--- src/rtl/ahb_lite_node.sv ---
// ahb_lite_node: single-master to NB_SLAVES AHB-Lite decoder/multiplexer.
// The address phase is decoded against run-time inclusive START/END ranges.
// The data-phase owner is registered so that responses come from the slave
// that accepted the address. Unmapped NONSEQ/SEQ accesses get a two-cycle
// ERROR from a built-in default slave.
// Optional feature: define AHB_LITE_NODE_TIMEOUT_EN to enable a data-phase
// watchdog. It aborts a slave that stalls for TIMEOUT_CYCLES-1 wait cycles.
module ahb_lite_node #(
    parameter int NB_SLAVES      = 8,
    parameter int AHB_DATA_WIDTH = 32,
    parameter int AHB_ADDR_WIDTH = 32,
    parameter int TIMEOUT_CYCLES = 256
) (
    input  logic                                 hclk_i,
    input  logic                                 hrst_i,
    // master side
    input  logic [AHB_ADDR_WIDTH-1:0]            hadrr_i,
    input  logic [AHB_DATA_WIDTH-1:0]            hwdata_i,
    input  logic                                 hsel_i,
    input  logic                                 hwrite_i,
    input  logic                                 hmastlock_i,
    input  logic [1:0]                           htrans_i,
    input  logic [3:0]                           hprot_i,
    input  logic [2:0]                           hburst_i,
    input  logic [2:0]                           hsize_i,
    output logic                                 hresp_o,
    output logic                                 hreadyout_o,
    output logic [AHB_DATA_WIDTH-1:0]            hrdata_o,
    // slave side
    output logic [NB_SLAVES*AHB_ADDR_WIDTH-1:0]  hadrr_o,
    output logic [NB_SLAVES*AHB_DATA_WIDTH-1:0]  hwdata_o,
    output logic [NB_SLAVES-1:0]                 hsel_o,
    output logic [NB_SLAVES-1:0]                 hwrite_o,
    output logic [NB_SLAVES-1:0]                 hmastlock_o,
    output logic [NB_SLAVES-1:0]                 hready_o,
    output logic [NB_SLAVES*2-1:0]               htrans_o,
    output logic [NB_SLAVES*4-1:0]               hprot_o,
    output logic [NB_SLAVES*3-1:0]               hburst_o,
    output logic [NB_SLAVES*3-1:0]               hsize_o,
    input  logic [NB_SLAVES-1:0]                 hresp_i,
    input  logic [NB_SLAVES-1:0]                 hreadyout_i,
    input  logic [NB_SLAVES*AHB_DATA_WIDTH-1:0]  hrdata_i,
    // address map
    input  logic [NB_SLAVES*AHB_ADDR_WIDTH-1:0]  START_ADDR_i,
    input  logic [NB_SLAVES*AHB_ADDR_WIDTH-1:0]  END_ADDR_i,
    output logic                                 timeout_o
);

    localparam int IDX_W = (NB_SLAVES > 1) ? $clog2(NB_SLAVES) : 1;

    // Data-phase owner. The default slave's error FSM is folded in: ERR1/ERR2
    // are the two DEF cycles, and the load cycle acts as the FSM's IDLE state.
    typedef enum logic [1:0] {
        ST_NONE,
        ST_SLV,
        ST_ERR1,
        ST_ERR2
    } own_state_e;

    own_state_e             state;
    logic [IDX_W-1:0]       owner_idx;
    logic [NB_SLAVES-1:0]   match;
    logic [IDX_W-1:0]       dec_idx;
    logic                   dec_hit;
    logic                   wd_expire;

    // Range match per slave; END < START can never satisfy both compares.
    always_comb begin
        // NOTE: every combinational output gets a default first, so no path leaves it unassigned and no latch is inferred.
        match = '0;
        for (int i = 0; i < NB_SLAVES; i++) begin
            match[i] = hsel_i
                && (hadrr_i >= START_ADDR_i[i*AHB_ADDR_WIDTH +: AHB_ADDR_WIDTH])
                && (hadrr_i <= END_ADDR_i[i*AHB_ADDR_WIDTH +: AHB_ADDR_WIDTH]);
        end
    end

    // Priority encode: scan from the top so the lowest matching index wins.
    always_comb begin
        hsel_o  = '0;
        dec_idx = '0;
        dec_hit = 1'b0;
        for (int i = NB_SLAVES - 1; i >= 0; i--) begin
            if (match[i]) begin
                hsel_o    = '0;
                hsel_o[i] = 1'b1;
                dec_idx   = IDX_W'(i);
                dec_hit   = 1'b1;
            end
        end
    end

    // Fan-out: the selected slave sees the master address phase, and the
    // data-phase owner sees write data. Every other slave sees zeros.
    always_comb begin
        hadrr_o     = '0;
        hwdata_o    = '0;
        hwrite_o    = '0;
        hmastlock_o = '0;
        htrans_o    = '0;
        hprot_o     = '0;
        hburst_o    = '0;
        hsize_o     = '0;
        for (int i = 0; i < NB_SLAVES; i++) begin
            if (hsel_o[i]) begin
                hadrr_o[i*AHB_ADDR_WIDTH +: AHB_ADDR_WIDTH] = hadrr_i;
                hwrite_o[i]                                 = hwrite_i;
                hmastlock_o[i]                              = hmastlock_i;
                htrans_o[i*2 +: 2]                          = htrans_i;
                hprot_o[i*4 +: 4]                           = hprot_i;
                hburst_o[i*3 +: 3]                          = hburst_i;
                hsize_o[i*3 +: 3]                           = hsize_i;
            end
            if ((state == ST_SLV) && (owner_idx == IDX_W'(i))) begin
                hwdata_o[i*AHB_DATA_WIDTH +: AHB_DATA_WIDTH] = hwdata_i;
            end
        end
    end

    assign hready_o = {NB_SLAVES{hreadyout_o}};

    // Response mux driven by the registered data-phase owner.
    always_comb begin
        hreadyout_o = 1'b1;
        hresp_o     = 1'b0;
        hrdata_o    = '0;
        case (state)
            ST_SLV: begin
                hreadyout_o = hreadyout_i[owner_idx];
                hresp_o     = hresp_i[owner_idx];
                hrdata_o    = hrdata_i[int'(owner_idx)*AHB_DATA_WIDTH +: AHB_DATA_WIDTH];
            end
            ST_ERR1: begin
                hreadyout_o = 1'b0;
                hresp_o     = 1'b1;
            end
            ST_ERR2: begin
                hresp_o = 1'b1;
            end
            default: ;
        endcase
    end

    // Owner/error FSM. A new owner is captured only when the master sees ready.
    // After an ERROR the master normally drives IDLE, so this reload lands on NONE.
    always_ff @(posedge hclk_i) begin
        // NOTE: sequential state uses non-blocking assignments so every register samples pre-edge values.
        if (hrst_i) begin
            state     <= ST_NONE;
            owner_idx <= '0;
        end else if (state == ST_ERR1) begin
            state <= ST_ERR2;
        end else if (hreadyout_o) begin
            if (dec_hit) begin
                state     <= ST_SLV;
                owner_idx <= dec_idx;
            end else if (hsel_i && htrans_i[1]) begin
                state <= ST_ERR1;
            end else begin
                state <= ST_NONE;
            end
        end else if (wd_expire) begin
            state <= ST_ERR1;
        end
    end

`ifdef AHB_LITE_NODE_TIMEOUT_EN
    localparam int WD_W = $clog2(TIMEOUT_CYCLES);
    localparam logic [WD_W-1:0] WD_LAST = WD_W'(TIMEOUT_CYCLES - 2);

    logic [WD_W-1:0] wd_cnt;
    logic            timeout_q;

    // Expire on the wait cycle whose increment would bring the count to TIMEOUT_CYCLES-1.
    assign wd_expire = (state == ST_SLV) && !hreadyout_i[owner_idx] && (wd_cnt == WD_LAST);

    // Wait-state counter; timeout_q marks the first cycle of the takeover ERROR.
    always_ff @(posedge hclk_i) begin
        if (hrst_i) begin
            wd_cnt    <= '0;
            timeout_q <= 1'b0;
        end else begin
            timeout_q <= wd_expire;
            if ((state == ST_SLV) && !hreadyout_i[owner_idx] && !wd_expire) begin
                wd_cnt <= wd_cnt + 1'b1;
            end else begin
                wd_cnt <= '0;
            end
        end
    end

    assign timeout_o = timeout_q;
`else
    // Without the watchdog a stalled slave stalls the master indefinitely.
    assign wd_expire = 1'b0;
    assign timeout_o = 1'b0;
    logic unused_cfg;
    assign unused_cfg = |TIMEOUT_CYCLES;
`endif

endmodule

--- config.mk ---
export PLATFORM = ihp-sg13g2
export DESIGN_NAME = ahb_lite_node
export DESIGN_NICKNAME = d
export VERILOG_FILES = /design/src/rtl/ahb_lite_node.sv
export SDC_FILE = /design/constraint.sdc
export NUM_CORES = 1
export LEC_CHECK = 0
export ABC_AREA = 1
export ABC_CLOCK_PERIOD_IN_PS = 2900
export BUFFER_PORTS_ARGS = -buffer_cell sg13g2_buf_2
export CAP_MARGIN = 20
export CORE_AREA = 20 20 501 504
export DETAILED_ROUTE_END_ITERATION = 6
export DIE_AREA = 0 0 521 524
export GPL_TIMING_DRIVEN = 0
export PLACE_DENSITY = 0.35
export SLEW_MARGIN = 20
export SYNTH_ARGS = -nofsm -noshare
export SYNTH_HDL_FRONTEND = slang
export SYNTH_SLANG_ARGS = --single-unit
--- constraint.sdc ---
create_clock -name hclk_i -period 2.9 [get_ports hclk_i]
set_clock_uncertainty 0.1 [all_clocks]
set_input_delay 0.435 -clock hclk_i [delete_from_list [all_inputs] [get_ports hclk_i]]
set_output_delay 0.435 -clock hclk_i [all_outputs]
set_load 0.01 [all_outputs]
==> results of run 1 <==
kinds of logic (layout without fill, tap and decap cells):
family                    after synthesis  count (layout)  synth area share
DFF                                     5               5           0.00821
buffers and inverters                 771            2738             0.228
other                                   2               7          0.000486
xor gates and xnor gates               20              20           0.00973
and+or+nand+nor                      1921            1921             0.525
AOI/OAI and AO/OA                     671             671             0.229
worst paths after layout:
check               start            to  slack (ns)  cells past startpoint
max            hadrr_i[9]  hadrr_o[188]       -0.71                     27
min          owner_idx[2]  owner_idx[2]        0.21                      2
max reg2reg      state[1]      state[1]        0.74                     11
min reg2reg  owner_idx[2]  owner_idx[2]        0.21                      2
worst register-to-register path, stage by stage (launching register included):
cell,delay (ns)
dfrbpq_1,0.17
buf_1,0.13
nor3_1,0.38
inv_1,0.32
a21oi_1,0.12
nand3_1,0.09
nand2_1,0.13
a21oi_1,0.06
buf_1,0.21
nand2_2,0.09
nand2_2,0.08
nor4_2,0.14
power groups by stage:
stage                     registers, uW  clock network, uW  logic, uW
after global placement              127                  0       4010
after detailed placement            127                  0       4260
after floorplan                     125                  0       1910
after CTS                           126                187       4610
final                               127                196       4890
after global routing                128                190       5240
sequential cells by signal, indices dropped and copies added (netlist names):
register,flops
state,2
owner_idx,3
Yosys cell counts (all sizes together):
cell    number  area (um^2)
a221oi      18          261
inv        519         3080
xor2         7          102
tiehi        1         7.26
tielo        1         7.26
xnor2       13          189
or3          2         25.4
or2         36          327
nand3       47          426
nor2       941         7150
dfrbpq       5          245
a21o         8          102
and2        17          154
a21oi      184         1690
nand4       43          468
buf        252         3730
nand3b      26          330
nor2b       68          631
nand2      536         3960
nor3        68          697
nor4        45          631
and4         2         29.0
and3         6         76.2
a22oi      331         3590
nand2b      84          767
o21ai      130         1180
cells in the final DEF, fill, tap and decap left out, types with 4 or more instances in the layout:
master    Yosys  routed
buf_8        73     163
nand2_2      18      98
a21o_1        8       8
nand4_1      43      43
a221oi_1     18      18
dfrbpq_1      5       5
tiehi         1       5
and2_1       17      17
nor2b_1      64      61
xnor2_1      13      13
nor4_2       13      27
buf_2        36    1553
nand3_1      47      47
nand2b_2      1       4
a21oi_2       4      18
nor2_1      854     715
nor2b_2       4       7
and3_1        6       6
nor3_1       57      46
nand2b_1     83      80
inv_1       484     479
nand3b_1     26      26
buf_16       11     100
a22oi_1     331     331
nor2_2       87     226
inv_8        13      13
inv_4        14      14
nand2_1     518     438
o21ai_1     130     130
or2_1        36      36
buf_4        31      86
nor4_1       32      18
xor2_1        7       7
nor3_2       11      22
buf_1       101     316
inv_2         8      12
a21oi_1     180     166
timing repair:
action / CTS / global route
hold buffers: 0 / 0
resized for setup: 515 / 374
pin swaps: 76 / 89
setup endpoints to repair: 384 / 406
setup buffers: 180 / 109
metrics by stage:
stage          cells  hold slack [ns]  setup TNS, ns  utilization
2_1_floorplan   3394            0.176              0            -
3_3_place_gp    4901            0.201        -377.88        0.189
3_5_place_dp    5120            0.203        -817.20        0.196
4_1_cts         5303            0.209        -198.76        0.217
5_1_grt         5362            0.245        -231.09        0.231
6_report        5362            0.211        -168.95        0.231
layout make-up:
cell class,instances,area share
Multi-Input combinational cell,2612,0.448
Timing Repair Buffer,1966,0.399
Buffer,249,0.0858
Inverter,519,0.0589
Sequential cell,5,0.00459
Clock buffer,3,0.00255
Tie cell,6,0.000816
Clock inverter,1,0.000102
Antenna cell,1,0.000102
per-layer routing:
layer | wire, um | share of wire
Metal2 | 132000 | 0.44
Metal3 | 150000 | 0.49
Metal4 | 20100 | 0.066
Metal5 | 744 | 0.0025
==> implementation parameters, run 1 <==
Parameter                              Value

Timing
  Post-route minimum period ... 3.61 ns
  Final Max Slew Viols ... 0
  Setup repair after global routing missed its margin ... true
  Final setup viols ... 374
  Crit share post-route ... 1.24
  Final hold vios ... 0
  Final worst setup slack ... -0.707 ns
  Worst max-slew margin expressed relative to the limit ... 0.781
  Slew at the pin closest to its max-slew limit ... 0.549 ns
  Number of max-fanout violations in the final report ... 0
  Timing-limited maximum frequency ... 277 MHz

GRT
  Overflow left after global routing ... 0
  Global routing usage on Metal4 ... 0.0112
  Number of antenna violations at the first check in global routing ... 9
  Vias in the first global route ... 31200
  Metal2 Usage GRT ... 0.291
  Global routing usage summed across all routing layers ... 0.135
  Peak-usage layer in the global routing report ... Metal2
  Metal3 usage ... 0.243
  Wire length of the first global-routing pass ... 371000 um
  Largest net degree at the start of global routing ... 9

Routing
  Post-detailed-route via-to-cell ratio ... 6.09
  Post-detailed-route wirelength per cell ... 56.5 um
  Count of TritonRoute iterations in the first routing pass ... 5
  Number of DRC markers in iteration 0 ... 3145
  Post-route antenna net violation count ... 0
  Via count of the routed design ... 32700
  Residual DRC count ... 0
  Post-detailed-routing wire length ... 303000 um

Synth
  Share of the yosys chip area belonging to registers ... 0.00821
  Avg Synthesized Cell Area ... 8.81 um^2
  Yosys warns ... 1
  Number of synthesized register bits ... 5
  Post-synthesis instance total ... 3390
  Number of distinct standard cells referenced by the synthesized netlist ... 40
  Synthesized cell area ... 29900 um^2

Clock network
  Total clock buffers created by CTS ... 3
  CTS sink count ... 5
  TritonCTS clock tree ... built
  Number of H-tree levels ... 1
  Deepest clock path buffer count ... 2
  CTS clock-pin slew for the worst setup and hold paths ... 0.02 ns
  Clock network latency to the later pin of the worst-skew pair ... 0.12 ns
  Clock Root Buffer ... buf_16

Placed design
  Cell area reported after detailed placement ... 45200 um^2
  Minimum setup slack after placement ... -2.68 ns
  Number of buffer cells added on primary ports ... 1507
  Final HPWL from detailed placement ... 274000 um
  Last weighted congestion value of the routability-driven placer ... 0.697

Floorplanning
  DIE HEIGHT ... 524 um
  Initial core utilization ... 0.129
  Site Rows ... 127
  Core footprint ... 231000 um^2
  Full die area ... 273000 um^2
  # IOs ... 1540
  Width of the die ... 521 um
  Number of tap cells added at floorplan ... 0

Outcome
  Violated checks ... setup timing
  Outcome ... complete, but fails checks

Setup path
  Biggest cell delay along the critical path ... 0.44 ns
  Setup crit start kind ... input port
  Buffers plus inverters on the worst setup path ... 16
  Max stage delay cell, worst path ... nand4_1
  Cell occurring most often along the worst timing path ... buf_16
  Capturing element type of the critical path ... primary output
  Crit-path max FO ... 8
  Kind of cell with the highest combined delay on the critical path ... simple AND/OR/NAND/NOR gates
  Endpoint required time on the critical path ... 2.37 ns
  Type of the worst setup path ... in2out
  Arrival time at the worst endpoint ... 3.07 ns

Power and ir drop
  Cell-internal power ... 2250 uW
  Static Leak ... 11.3 uW
  Max rail drop VDD ... 0.00339 V
  Logic gate share of total power ... 0.938
  P_sw ... 2950 uW
  Sw frac ... 0.567
  Overall power after layout ... 5210 uW
  Total power divided by cell area ... 97.6 nW/um^2
  Power share of the clock group ... 0.038
  Reg power frac ... 0.024

Finish
  Share of layout cells above drive strength 1 ... 0.437
  Total number of nets in the final design ... 6227
  Post-route cell area ... 53400 um^2
  Sequential Area ... 245 um^2
  Layout fillers ... 17200
  Area growth from synthesis to final layout ... 78.8%
  Total area of multi-input combinational cells ... 23900 um^2

Run
  Max-cap violations ... 0

Hold path
  Path type of the worst min-delay path ... reg2reg
(Power assumes the default switching activity.)
==> run 2: changes to the inputs <==
--- a/config.mk
+++ b/config.mk
@@ -14,6 +14,7 @@
 export DIE_AREA = 0 0 521 524
 export GPL_TIMING_DRIVEN = 0
 export PLACE_DENSITY = 0.35
+export RECOVER_POWER = 100
 export SLEW_MARGIN = 20
 export SYNTH_ARGS = -nofsm -noshare
 export SYNTH_HDL_FRONTEND = slang
==> run 2 against run 1 <==
Against the previous run: the run ends with fanout limit, setup timing unresolved; critical path depth grew 11; flip-flop and latch count unchanged; die area unchanged; fmax down 0.15%; final cell count hardly changed; sequential share of layout area about the same; register-to-register slack is essentially flat; critical path type is now in2reg; largest power group unchanged.
==> implementation parameters, run 2 (synthesis results as in run 1) <==
Parameter                              Value

Timing
  Final hold vios ... 0 (unchanged)
  Crit share post-route ... 1.25 (was 1.24)
  Final Max Slew Viols ... 0 (unchanged)
  Final worst setup slack ... -0.712 ns (was -0.707 ns)
  Number of max-fanout violations in the final report ... 1 (was 0)
  Final setup viols ... 379 (was 374)
  Timing-limited maximum frequency ... 277 MHz (about the same)
  Worst max-slew margin expressed relative to the limit ... 0.772 (was 0.781)
  Slew at the pin closest to its max-slew limit ... 0.571 ns (was 0.549 ns)
  Post-route minimum period ... 3.61 ns (about the same)
  Setup repair after global routing missed its margin ... true (unchanged)
  Worst hold-check slack ... 0.216 ns (was 0.211 ns)

Setup path
  Endpoint required time on the critical path ... 2.80 ns (was 2.37 ns)
  Max stage delay cell, worst path ... nand4_1 (unchanged)
  Type of the worst setup path ... in2reg (was in2out)
  Crit-path max FO ... 4 (was 8)
  Capturing element type of the critical path ... flop (was primary output)
  Setup crit start kind ... input port (unchanged)
  Biggest cell delay along the critical path ... 0.22 ns (was 0.44 ns)
  Arrival time at the worst endpoint ... 3.52 ns (was 3.07 ns)
  Cell occurring most often along the worst timing path ... buf_1 (was buf_16)

Power and ir drop
  Total power divided by cell area ... 96.9 nW/um^2 (was 97.6 nW/um^2)
  Max rail drop VDD ... 0.00339 V (about the same)
  Static Leak ... 11.3 uW (about the same)

Clock network
  TritonCTS clock tree ... built (unchanged)
  Total clock buffers created by CTS ... 3 (unchanged)
  Clock network latency to the later pin of the worst-skew pair ... 0.12 ns (about the same)
  Deepest clock path buffer count ... 2 (unchanged)
  Hold-fix buffers, CTS ... 0 (unchanged)
  CTS clock-pin slew for the worst setup and hold paths ... 0.02 ns (about the same)
  Number of H-tree levels ... 1 (unchanged)
  Clock Root Buffer ... buf_16 (unchanged)
  CTS sink count ... 5 (unchanged)

GRT
  Largest net degree at the start of global routing ... 9 (unchanged)
  Overflow left after global routing ... 0 (unchanged)
  Wire length of the first global-routing pass ... 371000 um (unchanged)
  Vias in the first global route ... 31200 (unchanged)
  Global routing usage summed across all routing layers ... 0.135 (unchanged)
  Number of antenna violations at the first check in global routing ... 9 (unchanged)

Finish
  Register with the highest flop count ... owner_idx (unchanged)
  Post-route cell area ... 52900 um^2 (was 53400 um^2)
  Area growth from synthesis to final layout ... 77.2% (was 78.8%)
  Commonest cells after routing, fill and taps aside ... buf_2, nor2_1, buf_1 (was buf_2, nor2_1, inv_1)
  Sequential Area ... 245 um^2 (unchanged)
  Registers with the most flip-flops ... owner_idx x3, state x2 (unchanged)
  Share of layout cells above drive strength 1 ... 0.387 (was 0.437)
  Total number of nets in the final design ... 6227 (unchanged)
  Most frequent standard cell in the layout excluding fill and tap cells ... buf_2 (unchanged)
  Layout fillers ... 17400 (was 17200)
  Flip-flop count of the largest register after layout ... 3 (unchanged)
  Total area of multi-input combinational cells ... 23900 um^2 (about the same)

Floorplanning
  # IOs ... 1540 (unchanged)
  Width of the die ... 521 um (unchanged)
  DIE HEIGHT ... 524 um (unchanged)
  Number of tap cells added at floorplan ... 0 (unchanged)
  Full die area ... 273000 um^2 (unchanged)
  Initial core utilization ... 0.129 (unchanged)
  Core footprint ... 231000 um^2 (unchanged)
  Site Rows ... 127 (unchanged)

Placed design
  Cell area reported after detailed placement ... 45200 um^2 (unchanged)
  Number of buffer cells added on primary ports ... 1507 (unchanged)
  Last weighted congestion value of the routability-driven placer ... 0.697 (unchanged)
  Final HPWL from detailed placement ... 274000 um (unchanged)

Routing
  Routed length on Metal4 ... 20500 um (was 20100 um)
  Count of TritonRoute iterations in the first routing pass ... 5 (unchanged)
  Post-detailed-routing wire length ... 303000 um (about the same)
  Post-detailed-route wirelength per cell ... 56.4 um (was 56.5 um)
  Number of DRC markers in iteration 0 ... 3061 (was 3145)
  Residual DRC count ... 0 (unchanged)
  Metal3 routed WL ... 150000 um (about the same)
  Post-route antenna net violation count ... 0 (unchanged)
  Post-route Metal2 wirelength ... 132000 um (about the same)
  Post-detailed-route via-to-cell ratio ... 6.11 (was 6.09)
  Via count of the routed design ... 32800 (was 32700)

Run
  Max-cap violations ... 0 (unchanged)

Outcome
  Outcome ... complete, but fails checks (unchanged)
  Violated checks ... fanout limit, setup timing (was setup timing)

Hold path
  Path type of the worst min-delay path ... reg2reg (unchanged)
-- run 2: cell count changes in the layout (fill, tap and decap cells not counted) --
cell,before,now
a21oi_2,18,17
buf_2,1553,1286
antennanp,1,5
a21oi_1,166,167
buf_1,316,583
-- run 2: layout make-up --
class / instances / area share
timing repair buffer: 1966 / 0.393
tie: 6 / 0.000823
multi-input combinational: 2612 / 0.452
sequential: 5 / 0.00463
clock inverter: 1 / 0.000103
buffer: 249 / 0.0865
inverter: 519 / 0.0595
clock buffer: 3 / 0.00257
antenna: 5 / 0.000514
-- run 2: power by group --
group          internal, uW  total (uW)  switching, uW
logic                  1900        4800           2900
registers               119         127           7.98
clock network           151         197           35.6
total                  2170        5130           2940
-- run 2: final timing paths --
path	from	endpoint	cells after the start	slack, ns
worst min-delay path	owner_idx[2]	owner_idx[2]	2	0.22
worst max-delay path	hadrr_i[31]	owner_idx[0]	38	-0.71
worst max register to register	state[1]	state[1]	11	0.75
worst min register to register	owner_idx[2]	owner_idx[2]	2	0.22
-- run 2: critical path, delay by kind of cell --
family                 cells  cell delay [ns]
AO/OA/AOI/OAI              1             0.07
AND/OR/NAND/NOR           16             1.55
buffers and inverters     21             1.42
-- run 2: per-layer routing --
metal | vias to the layer above | global-route usage | share of wire
Metal1 | 14800 | - | -
Metal5 | - | 0.000332 | 0.0021
Metal3 | 1641 | 0.243 | 0.49
Metal2 | 16300 | 0.291 | 0.44
Metal4 | 66 | 0.0112 | 0.068
-- run 2: through the flow --
stage	TNS, ns	utilization	setup slack, ns	instances	power [uW]
final	-168.67	0.229	-0.712	5366	5130
after detailed placement	-817.20	0.196	-2.68	5120	4380
after global placement	-377.88	0.189	-1.27	4901	4130
after CTS	-198.76	0.217	-0.709	5303	4920
after global routing	-234.75	0.229	-0.850	5362	5480
after floorplan	0	-	0.411	3394	2030
-- run 2: what timing repair did --
item                                    4_1_cts  5_1_grt
setup buffers                               180      109
gates resized for setup                     515      374
endpoints found under the setup margin      384      406
pin swaps                                    76       89
gates cloned                                  0        0
hold endpoints to repair                      0        0
